<file path="config.mk">
export PLATFORM = ihp-sg13g2
export DESIGN_NAME = data_memory_lsu
export DESIGN_NICKNAME = d
export VERILOG_FILES = /design/src/rtl/mips_mem_pkg.sv /design/src/rtl/lsu_lane_align.sv /design/src/rtl/data_memory_lsu.sv
export SDC_FILE = /design/constraint.sdc
export NUM_CORES = 1
export LEC_CHECK = 0
export BUFFER_PORTS_ARGS = -buffer_cell sg13g2_buf_2
export CORE_ASPECT_RATIO = 0.8
export CORE_UTILIZATION = 50
export CTS_BUF_LIST = sg13g2_buf_2 sg13g2_buf_4 sg13g2_buf_8
export DETAILED_ROUTE_END_ITERATION = 8
export GPL_TIMING_DRIVEN = 0
export PLACE_DENSITY = 0.91
export SYNTH_ARGS = -nofsm -noshare
export SYNTH_HDL_FRONTEND = slang
export SYNTH_HIERARCHICAL = 1
export SYNTH_SLANG_ARGS = --single-unit
</file>
<file path="constraint.sdc">
create_clock -name clk -period 1.3 [get_ports clk]
set_clock_uncertainty 0.1 [all_clocks]
set_input_delay 0.26 -clock clk [delete_from_list [all_inputs] [get_ports clk]]
set_output_delay 0.26 -clock clk [all_outputs]
set_load 0.05 [all_outputs]
</file>
<file path="src/rtl/mips_mem_pkg.sv">
// Shared constants and types for the data-memory load/store unit.
package mips_mem_pkg;

  localparam int unsigned CAPACITY = 512;

  localparam logic [1:0] SIZE_BYTE = 2'b00;
  localparam logic [1:0] SIZE_HALF = 2'b01;
  localparam logic [1:0] SIZE_WORD = 2'b10;

  typedef enum logic [1:0] {
    IDLE  = 2'd0,
    READ  = 2'd1,
    WRITE = 2'd2,
    RESP  = 2'd3
  } lsu_state_t;

endpackage

</file>
<file path="src/rtl/lsu_lane_align.sv">
// Little-endian lane steering: store merge into a memory word and load extract/extend.
module lsu_lane_align
  import mips_mem_pkg::*;
(
  input  logic [31:0] word_i,
  input  logic [31:0] wdata_i,
  input  logic [1:0]  size_i,
  input  logic [1:0]  lane_i,
  input  logic        signed_i,
  output logic [31:0] merged_o,
  output logic [31:0] rdata_o
);

  logic [4:0]  byte_sh;
  logic [4:0]  half_sh;
  logic [7:0]  byte_sel;
  logic [15:0] half_sel;

  assign byte_sh  = {lane_i, 3'b000};
  assign half_sh  = {lane_i[1], 4'b0000};
  assign byte_sel = word_i[byte_sh +: 8];
  assign half_sel = word_i[half_sh +: 16];

  always_comb begin
    merged_o = word_i;
    rdata_o  = word_i;
    case (size_i)
      SIZE_BYTE: begin
        merged_o[byte_sh +: 8] = wdata_i[7:0];
        rdata_o = {{24{signed_i & byte_sel[7]}}, byte_sel};
      end
      SIZE_HALF: begin
        merged_o[half_sh +: 16] = wdata_i[15:0];
        rdata_o = {{16{signed_i & half_sel[15]}}, half_sel};
      end
      SIZE_WORD: merged_o = wdata_i;
      default: ;
    endcase
  end

endmodule

</file>
<file path="src/rtl/data_memory_lsu.sv">
// Load/store unit in front of a word-wide data memory (async read, sync write).
// Optional LSU_FAULT_CNT_EN adds a saturating count of accepted faulting requests.
module data_memory_lsu #(
  parameter int unsigned CAPACITY = mips_mem_pkg::CAPACITY
) (
  input  logic                  clk,
  input  logic                  rst_n,
`ifdef LSU_FAULT_CNT_EN
  output logic [15:0]           fault_cnt,
`endif
  input  logic                  req_valid,
  output logic                  req_ready,
  input  logic                  req_we,
  input  logic [1:0]            req_size,
  input  logic                  req_signed,
  input  logic [31:0]           req_addr,
  input  logic [31:0]           req_wdata,
  output logic                  resp_valid,
  input  logic                  resp_ready,
  output logic [31:0]           resp_rdata,
  output logic                  resp_err,
  output logic [$clog2(CAPACITY)-1:0] mem_addr,
  output logic [31:0]           mem_wdata,
  output logic                  mem_we,
  input  logic [31:0]           mem_rdata
);

  import mips_mem_pkg::lsu_state_t;
  import mips_mem_pkg::IDLE;
  import mips_mem_pkg::READ;
  import mips_mem_pkg::WRITE;
  import mips_mem_pkg::RESP;
  import mips_mem_pkg::SIZE_HALF;
  import mips_mem_pkg::SIZE_WORD;

  localparam int unsigned ADDR_WIDTH      = $clog2(CAPACITY);
  localparam int unsigned BYTE_ADDR_WIDTH = ADDR_WIDTH + 2;

  lsu_state_t            state_q, state_d;
  logic                  we_q;
  logic                  signed_q;
  logic [1:0]            size_q;
  logic [1:0]            lane_q;
  logic [31:0]           wdata_q;
  logic [ADDR_WIDTH-1:0] mem_addr_q;
  logic [31:0]           mem_wdata_q;
  logic [31:0]           resp_rdata_q;
  logic                  resp_err_q;

  logic                  accept;
  logic                  fault;
  logic [31:0]           merged;
  logic [31:0]           extracted;

  assign accept = req_valid && (state_q == IDLE);
  assign fault  = (req_size == 2'b11)
               || ((req_size == SIZE_HALF) && req_addr[0])
               || ((req_size == SIZE_WORD) && (req_addr[1:0] != 2'b00))
               || (req_addr[31:BYTE_ADDR_WIDTH] != '0);

  always_comb begin
    state_d = state_q;
    case (state_q)
      IDLE: begin
        if (req_valid) begin
          if (fault)                               state_d = RESP;
          else if (!req_we)                        state_d = READ;
          else if (req_size == SIZE_WORD)          state_d = WRITE;
          else                                     state_d = READ;
        end
      end
      READ:    state_d = we_q ? WRITE : RESP;
      WRITE:   state_d = RESP;
      RESP:    if (resp_ready) state_d = IDLE;
      default: state_d = IDLE;
    endcase
  end

  lsu_lane_align u_align (
    .word_i   (mem_rdata),
    .wdata_i  (wdata_q),
    .size_i   (size_q),
    .lane_i   (lane_q),
    .signed_i (signed_q),
    .merged_o (merged),
    .rdata_o  (extracted)
  );

  // The read word is merged straight into mem_wdata_q at the READ edge, which
  // is what a separate rd_q capture followed by a merge in WRITE would produce.
  always_ff @(posedge clk or negedge rst_n) begin
    if (!rst_n) begin
      state_q      <= IDLE;
      we_q         <= 1'b0;
      signed_q     <= 1'b0;
      size_q       <= 2'b00;
      lane_q       <= 2'b00;
      wdata_q      <= '0;
      mem_addr_q   <= '0;
      mem_wdata_q  <= '0;
      resp_rdata_q <= '0;
      resp_err_q   <= 1'b0;
    end else begin
      state_q <= state_d;
      case (state_q)
        IDLE: begin
          if (req_valid) begin
            we_q         <= req_we;
            size_q       <= req_size;
            signed_q     <= req_signed;
            lane_q       <= req_addr[1:0];
            wdata_q      <= req_wdata;
            resp_rdata_q <= '0;
            resp_err_q   <= fault;
            if (!fault) begin
              mem_addr_q <= req_addr[BYTE_ADDR_WIDTH-1:2];
              if (req_we && (req_size == SIZE_WORD)) mem_wdata_q <= req_wdata;
            end
          end
        end
        READ: begin
          if (we_q) mem_wdata_q  <= merged;
          else      resp_rdata_q <= extracted;
        end
        default: ;
      endcase
    end
  end

  assign req_ready  = (state_q == IDLE);
  assign resp_valid = (state_q == RESP);
  assign resp_rdata = resp_rdata_q;
  assign resp_err   = resp_err_q;
  assign mem_we     = (state_q == WRITE);
  assign mem_addr   = mem_addr_q;
  assign mem_wdata  = mem_wdata_q;

`ifdef LSU_FAULT_CNT_EN
  logic [15:0] fault_cnt_q;

  always_ff @(posedge clk or negedge rst_n) begin
    if (!rst_n) begin
      fault_cnt_q <= '0;
    end else if (accept && fault && (fault_cnt_q != 16'hFFFF)) begin
      fault_cnt_q <= fault_cnt_q + 16'd1;
    end
  end

  assign fault_cnt = fault_cnt_q;
`else
  logic unused_accept;
  assign unused_accept = accept;
`endif

endmodule
</file>
==> results.cfg, run 1 <==
[setup_path]
cpPeakStageDelay_ns = 0.20
worstSetupPathType = reg -> reg
worstPathRequired_ns = 1.36
path_cells = buf_8 > buf_16 > nor2b_2 > buf_8 > buf_16 > buf_8 > a22oi_1 > o21ai_1 > or3_1 > nand2_2 > o21ai_1
crit_arrival_ns = 1.58
crit_path_frequent_cell = buf_8
cp_top_family = buffers and inverters
critPathBufInv = 5
rr_startpoint = lane_q[1]
critPathLaunchType = flip-flop
reg2reg_slack_ns = -0.22
cp_max_fo = 4
endpoint_kind = flip-flop
cp_slowest_cell = dfrbpq_2
rr_endpoint = resp_rdata[7]
reg2regPathDepth = 11

[floorplan]
rows = 36
dieHeight_um = 172.9
pin_count = 181
initial_core_util = 0.5079
core_area_um2 = 23380
die_w_um = 207.3
dieArea_um2 = 35830
n_tap_cell = 0

[timing]
drv_fanout = 1
fin_crit_ns = 1.520
setup_viol = 64
maxSlewHeadroom = 0.8990
tightest_slew_ns = 0.2534
fmax_mhz = 657.7
hold_ws_ns = 0.04828
setup_ws_ns = -0.2204
finalCritPeriodShare = 1.170
hold_violations = 0
slew_viol_final = 0
rsz0062_at_grt = true

[clock_tree]
clock_latency_ns = 0.30
numClockSinks = 114
path_clk_slew_ns = 0.02
cts_tree = done
htree_levels = 5
cts_buffers = 49
clock_path_buffers = 3
root_buffer = buf_8

[finish]
antennaDiodeCount = 0
area_delta_synth_final_pct = 41.46
layout_common_cells = 199 x buf_2, 129 x mux2_1, 109 x dfrbpq_1, 92 x buf_8
nets = 1095
drive_gt1_frac = 0.3589
final_cells = 1003
mostFrequentLayoutCell = buf_2
fin_util = 0.7185

[status]
violations = fanout limit, setup timing
status = finished with violations

[route]
drt-metal2-wl_um = 16840
vias_per_cell = 6.976
metal3WireLength_um = 16120
drtIter0Drc = 666
ant_nets = 0
post-route-drc-count = 0
dr_wl_metal4_um = 4033
via_count = 6997
drt_first_pass_iters = 5
wl_per_cell_um = 37.51
routed_wl_um = 37630

[min_path]
holdPathEnd = mem_addr[0]
min-delay-start = req_addr[2]
hold_class = in -> reg
whs_path_depth = 2

[synthesis]
ys_warn_count = 4
synthMuxAreaShare = 0.1971
synth_compound_area_frac = 0.1655
syn_nets = 753
synth_area_um2 = 11880
syn_area_per_cell_um2 = 18.30
synth_xor_xnor_area_share = 0
synth_comb_area_leader = multiplexers
synth_cells = 649
seq_area_frac_synth = 0.4703
synth.distinct_cells = 29
yosys.area_share.simple = 0.1053
ys_seq_elements = 114

[global_routing]
grt_util_metal4 = 0.01885
grt_use_metal3 = 0.2133
grt_pass1_vias = 6940
grt_start_max_net_pins = 17
grt_pass1_wl_um = 53560
busiest_layer = Metal2
antenna_found_initial = 0
track_usage = 0.1342
overflow = 0
grt_util_metal2 = 0.3128

[pwr]
p_switching_mw = 7.440
p_seq_frac = 0.349
power.density_nw_per_um2 = 1292
max-vdd-ir-drop_v = 0.03387
switching_share = 0.3427
combPwrFrac = 0.461
power.static_leakage_nw = 592.9
power_frac_clock = 0.190
intPower_mw = 14.27

[placed_design]
placedCellCount = 898
gp_congestion = 0.5716
pre_cts_slack_ns = -0.5825
hpwlAfterDp_um = 25820
io_buffers = 180

[run]
cap_violations = 0
[how the worst max path moves through the flow]
stage | startpoint | to | slack, ns | cells after the start
finish | lane_q[1] | resp_rdata[7] | -0.22 | 11
global route | lane_q[1] | resp_rdata[7] | -0.30 | 11
CTS | lane_q[1] | resp_rdata[1] | -0.08 | 10
detailed placement | req_valid | wdata_q[24] | -0.58 | 8
global placement | rst_n | resp_rdata[24] | -0.68 | 1
floorplan | lane_q[0] | mem_wdata[1] | -0.004 | 9
[metrics by stage]
step | area, µm² | setup TNS [ns] | total power, mW
after global routing | 16800 | -10.13 | 22.48
after global placement | 13510 | -82.99 | 14.70
final | 16800 | -7.297 | 21.71
after CTS | 16350 | -1.972 | 20.64
after floorplan | 11880 | -0.03214 | 12.75
after detailed placement | 14010 | -34.95 | 15.20
[timing repair]
| item | in CTS | in global routing |
|---|---|---|
| endpoints found under the setup margin | 107 | 97 |
| resized for setup | 149 | 61 |
| hold buffers | 1 | 0 |
| endpoints found under the hold margin | 1 | 0 |
| pin swaps | 27 | 56 |
| setup buffers | 33 | 18 |
[final cells by class]
class                   count  area, µm²
flip-flops and latches    114       5594
plain buffers              47      747.5
clock inverters            14      76.20
repair buffers            298       3464
multi-input cells         461       5654
clock buffers              49       1156
fillers                   936       6583
inverters                  20      110.7
[per-layer routing]
| layer | vias up | part of all wire |
|---|---|---|
| Metal5 | - | 0.017 |
| Metal4 | 71 | 0.11 |
| Metal3 | 576 | 0.43 |
| Metal2 | 3212 | 0.45 |
| Metal1 | 3138 | - |
[cell families after synthesis]
kind of cell	Yosys count
buffers and inverters	74
and+or+nand+nor	149
AOI/OAI and AO/OA	183
muxes	129
DFF	114
[flip-flops by register name, summed over array words and instances, names as in the netlist]
signal      cells
mem_addr        9
we_q            1
state_q         2
size_q          2
wdata_q        32
resp_rdata     32
signed_q        1
resp_err        1
lane_q          2
mem_wdata      32
[cell usage after synthesis]
library cell / instances / area share
mux2_1: 129 / 0.20
dfrbpq_1: 114 / 0.47
nand2_1: 89 / 0.054
o21ai_1: 77 / 0.059
a22oi_1: 41 / 0.037
buf_1: 30 / 0.018
a221oi_1: 28 / 0.034
a21o_1: 22 / 0.024
inv_1: 20 / 0.0092
nor2b_1: 19 / 0.015
a21oi_1: 15 / 0.011
nor2_1: 12 / 0.0073
buf_2: 11 / 0.0084
buf_4: 7 / 0.0086
nand2b_1: 5 / 0.0038
and2_1: 4 / 0.0031
and3_1: 3 / 0.0032
buf_16: 3 / 0.011
buf_8: 3 / 0.0060
nor2b_2: 3 / 0.0032
nor3_1: 3 / 0.0023
nor4_2: 3 / 0.0055
nor2_2: 2 / 0.0018
nand3b_1: 1 / 0.0011
nand4_1: 1 / 0.00092
nor3_2: 1 / 0.0014
nor4_1: 1 / 0.00092
or2_1: 1 / 0.00076
or3_1: 1 / 0.0011
[power groups by stage]
| stage | clock, mW | combinational [mW] | sequential [mW] |
|---|---|---|---|
| finish | 4.12 | 10.0 | 7.58 |
| global placement | 0 | 7.20 | 7.49 |
| floorplan | 0 | 4.02 | 8.73 |
| detailed placement | 0 | 7.68 | 7.53 |
| global route | 4.30 | 10.5 | 7.68 |
| CTS | 4.09 | 9.02 | 7.53 |
Power figures use the tool's default switching activity.
==> run 2, diff against run 1 <==
Settings changed: CTS_CLUSTER_DIAMETER set to 60, MAX_ROUTING_LAYER set to Metal4.
==> run 2 against run 1 <==
The flow still finishes with violations (fanout limit, setup timing). Count of clock-buffer cells in the layout unchanged. Global-route usage increased by 5.1 points. Setup slack got worse by 0.095 ns. Register-to-register slack got worse by 0.09 ns. Critical path depth unchanged. Final area decreased by 0.41%. Combinational power about the same. Clock power about the same. Power about the same. Sequential power about the same. Final cell count unchanged. Via count increased by 1.2%. Largest cell class unchanged.
==> results.cfg, run 2 (synthesis gave the netlist of run 1 again) <==
[setup_path]
cpPeakStageDelay_ns = 0.23
endpoint_kind = flip-flop
cp_top_family = buffers and inverters
cp_slowest_cell = o21ai_1
path_cells = buf_8 > buf_16 > nor2b_2 > buf_8 > buf_16 > buf_8 > a22oi_1 > o21ai_1 > or3_1 > nand2_2 > o21ai_1
worstSetupPathType = reg -> reg
cp_max_fo = 4
worstPathRequired_ns = 1.37
crit_path_frequent_cell = buf_8
critPathLaunchType = flip-flop
crit_arrival_ns = 1.68
critPathBufInv = 5

[pwr]
p_switching_mw = 7.526
max-vdd-ir-drop_v = 0.03957
p_seq_frac = 0.350
power_frac_clock = 0.190
power.density_nw_per_um2 = 1297
combPwrFrac = 0.460
intPower_mw = 14.18
power.static_leakage_nw = 594.1
total_power_mw = 21.71
switching_share = 0.3467

[finish]
final_area_um2 = 16730
area_delta_synth_final_pct = 40.88
antennaDiodeCount = 0
nets = 1095
drive_gt1_frac = 0.3549
layout_common_cells = 198 x buf_2, 129 x mux2_1, 109 x dfrbpq_1, 90 x buf_8, 78 x nand2_1
mostFrequentLayoutCell = buf_2

[clock_tree]
htree_levels = 5
clock_path_buffers = 3
path_clk_slew_ns = 0.03
root_buffer = buf_8
numClockSinks = 114
cts_buffers = 49
clock_latency_ns = 0.30
cts_tree = done

[timing]
tightest_slew_ns = 0.2570
rsz0062_at_grt = true
hold_violations = 0
fin_crit_ns = 1.615
drv_fanout = 1
fmax_mhz = 619.1
setup_ws_ns = -0.3153
slew_viol_final = 0
maxSlewHeadroom = 0.8975
setup_viol = 64
finalCritPeriodShare = 1.243

[floorplan]
n_tap_cell = 0
pin_count = 181
dieHeight_um = 172.9
core_area_um2 = 23380
rows = 36
dieArea_um2 = 35830
die_w_um = 207.3
initial_core_util = 0.5079

[route]
ant_nets = 0
routed_wl_um = 38370
drtIter0Drc = 632
dr_wl_metal4_um = 4273
metal3WireLength_um = 16890
wl_per_cell_um = 38.26
via_count = 7079
drt_first_pass_iters = 5
post-route-drc-count = 0
drt-metal2-wl_um = 17210
vias_per_cell = 7.058

[placed_design]
gp_congestion = 0.7145
io_buffers = 180
hpwlAfterDp_um = 25820
postPlaceCellArea_um2 = 14010
pre_cts_slack_ns = -0.5825

[status]
violations = fanout limit, setup timing
status = finished with violations

[global_routing]
grt_start_max_net_pins = 17
grt_pass1_vias = 6942
overflow = 0
track_usage = 0.1847
grt_pass1_wl_um = 53760
antenna_found_initial = 0

[min_path]
hold_class = in -> reg

[run]
cap_violations = 0
==> run 2: cell types whose count changed in the layout (fill, tap and decap cells not counted) <==
cell,before,now
buf_1,74,77
buf_8,92,90
buf_16,14,13
buf_2,199,198
buf_4,14,15
nand2_1,77,78
nand2_2,12,11
==> run 2: worst paths after layout <==
| check | slack [ns] | startpoint | depth (start not counted) | end |
|---|---|---|---|---|
| worst min register to register | 0.18 | resp_rdata[10] | 2 | resp_rdata[10] |
| worst max-delay path | -0.32 | lane_q[1] | 11 | resp_rdata[7] |
| max in group asynchronous | 0.24 | rst_n | 5 | mem_wdata[7] |
| worst min-delay path | 0.05 | req_addr[2] | 2 | mem_addr[0] |
| min in group asynchronous | 0.36 | rst_n | 3 | mem_addr[7] |
| worst max register to register | -0.32 | lane_q[1] | 11 | resp_rdata[7] |
==> run 2: metrics by stage <==
stage	TNS, ns	hold WS (ns)	util	instances
2_1_floorplan	-0.03214	0.1990	-	649
3_3_place_gp	-82.99	0.1728	0.5778	829
3_5_place_dp	-34.95	0.1763	0.5992	898
4_1_cts	-1.972	0.03580	0.6993	991
5_1_grt	-12.25	0.02241	0.7155	1003
6_report	-9.321	0.04912	0.7155	1003
==> run 2: repair_timing <==
item / CTS / global route
gates resized for setup: 149 / 53
hold endpoints to repair: 1 / 0
pin swaps: 27 / 49
hold buffers: 1 / 0
gates cloned: 0 / 0
setup buffers: 33 / 17
endpoints found under the setup margin: 107 / 98
==> run 2: layout make-up <==
cell class                 instances  area [µm²]
clock buffer                      49        1156
buffer                            48       792.9
timing repair buffer             297        3353
fill                             952        6652
inverter                          20       110.7
sequential                       114        5594
clock inverter                    14       76.20
multi-input combinational        461        5650
==> run 2: power groups by stage <==
stage | Clock [mW] | Sequential (mW) | Combinational, mW
finish | 4.12 | 7.60 | 9.98
global route | 4.31 | 7.70 | 10.4
CTS | 4.09 | 7.53 | 9.02
detailed placement | 0 | 7.53 | 7.68
global placement | 0 | 7.49 | 7.20
floorplan | 0 | 8.73 | 4.02
==> run 2: per-layer routing <==
metal | GRT usage | part of all wire
Metal5 | - | 0
Metal4 | 0.02042 | 0.11
Metal3 | 0.2150 | 0.44
Metal2 | 0.3113 | 0.45
==> run 3, diff against run 2 <==
Settings changed: CORE_UTILIZATION 50 to 30, PLACE_DENSITY 0.91 to 0.64.
==> run 3 against run 2 <==
The flow still finishes with violations (fanout limit, setup timing). Maximum frequency rose by 10%. Largest power group unchanged. Sequential share of layout area barely moved. Clock power barely moved. First-iteration DRC count fell by 16%. Die area rose by 53%. Power fell by 1.5%. Sequential power fell by 0.5%.
==> results.cfg, run 3 (synthesis gave the netlist of run 1 again) <==
[status]
status = finished with violations
violations = fanout limit, setup timing

[setup_path]
cp_slowest_cell = dfrbpq_2
reg2regPathDepth = 10
rr_endpoint = mem_wdata[9]
rr_startpoint = lane_q[1]
endpoint_kind = flip-flop
path_cells = buf_8 > buf_16 > buf_8 > buf_16 > nor2_2 > buf_2 > a221oi_1 > o21ai_1 > mux2_1 > mux2_1
cpPeakStageDelay_ns = 0.19
critPathBufInv = 5
critPathLaunchType = flip-flop
worstPathRequired_ns = 1.38
crit_cells = 10
crit_arrival_ns = 1.55
reg2reg_slack_ns = -0.17
cp_top_family = buffers and inverters
worstSetupPathType = reg -> reg
cp_max_fo = 7

[route]
drt_first_pass_iters = 5
metal3WireLength_um = 18820
post-route-drc-count = 0
drtIter0Drc = 534
ant_nets = 0
dr_wl_metal4_um = 1434
wl_per_cell_um = 37.19
routed_wl_um = 37110
vias_per_cell = 6.391
via_count = 6378
drt-metal2-wl_um = 16860

[timing]
fin_crit_ns = 1.467
fmax_mhz = 681.4
finalCritPeriodShare = 1.129
slew_viol_final = 0
setup_ws_ns = -0.1675
drv_fanout = 1
hold_ws_ns = 0.05064
hold_violations = 0
setup_viol = 64
tightest_slew_ns = 0.2480
maxSlewHeadroom = 0.9011
rsz0062_at_grt = true

[finish]
area_delta_synth_final_pct = 40.76
antennaDiodeCount = 0
drive_gt1_frac = 0.3657
mostFrequentLayoutCell = buf_2
fill_cells = 2322
layout_common_cells = 204 x buf_2, 129 x mux2_1, 109 x dfrbpq_1, 84 x buf_8, 77 x o21ai_1
nets = 1090
final_cells = 998

[global_routing]
grt_start_max_net_pins = 17
grt_pass1_vias = 6691
antenna_found_initial = 0
overflow = 0
grt_pass1_wl_um = 52720
track_usage = 0.1205

[clock_tree]
root_buffer = buf_8
clock_path_buffers = 3
path_clk_slew_ns = 0.02
cts_tree = done
clock_latency_ns = 0.30
htree_levels = 5
cts_buffers = 49
numClockSinks = 114

[min_path]
min-delay-start = req_addr[10]
whs_path_depth = 2
holdPathEnd = mem_addr[8]
hold_class = in -> reg

[pwr]
intPower_mw = 14.19
power.static_leakage_nw = 1507
power.density_nw_per_um2 = 1279
p_seq_frac = 0.354
power_frac_clock = 0.191
switching_share = 0.3360
max-vdd-ir-drop_v = 0.01402
combPwrFrac = 0.455
p_switching_mw = 7.182

[placed_design]
hpwlAfterDp_um = 28740
gp_congestion = 0.6821
placedCellCount = 895
io_buffers = 180

[floorplan]
rows = 46
dieArea_um2 = 54830
die_w_um = 257.5
core_area_um2 = 38560
dieHeight_um = 213.0
n_tap_cell = 0
pin_count = 181
initial_core_util = 0.3080

[run]
cap_violations = 0
## run 3: how the worst max path moves through the flow
stage / start / to / slack [ns]
4_1_cts: lane_q[1] / resp_rdata[0] / -0.10
3_3_place_gp: rst_n / mem_addr[1] / -0.81
2_1_floorplan: lane_q[0] / mem_wdata[1] / -0.004
6_report: lane_q[1] / mem_wdata[9] / -0.17
3_5_place_dp: size_q[1] / mem_wdata[30] / -0.58
5_1_grt: lane_q[1] / mem_wdata[9] / -0.18
## run 3: final cells by class
type,instances,area [µm²],share of cell area
timing repair buffer,291,3333,0.1994
clock buffer,49,1156,0.06913
sequential,114,5594,0.3346
multi-input combinational,461,5666,0.3389
clock inverter,14,76.20,0.004558
buffer,49,780.2,0.04667
inverter,20,112.5,0.006729
## run 3: what timing repair did
action,in CTS,in global routing
endpoints found under the hold margin,1,0
pin swaps,26,41
endpoints found under the setup margin,123,74
hold buffers,1,0
setup buffers,25,21
resized for setup,169,34
## run 3: routing by layer
metal / track usage / up-vias / part of all wire
Metal3: 0.1621 / 272 / 0.51
Metal2: 0.1887 / 2964 / 0.45
Metal4: 0 / 0 / 0.039
Metal5: - / - / 0
Metal1: - / 3142 / -
## run 3: through the flow
stage | area (µm²) | utilization | worst slack [ns] | setup TNS, ns | power (mW)
finish | 16720 | 0.4336 | -0.1675 | -4.717 | 21.38
global route | 16720 | 0.4336 | -0.1769 | -7.834 | 22.27
CTS | 16420 | 0.4259 | -0.1024 | -2.516 | 20.90
detailed placement | 13990 | 0.3628 | -0.5800 | -45.57 | 15.31
global placement | 13510 | 0.3504 | -0.8097 | -96.20 | 14.93
floorplan | 11880 | - | -0.004059 | -0.03214 | 12.75
## run 3: power by group through the flow
stage / Sequential [mW] / Combinational [mW] / Clock (mW)
floorplan: 8.73 / 4.02 / 0
global placement: 7.55 / 7.37 / 0
detailed placement: 7.55 / 7.76 / 0
CTS: 7.54 / 9.22 / 4.14
global route: 7.68 / 10.3 / 4.32
finish: 7.56 / 9.73 / 4.09
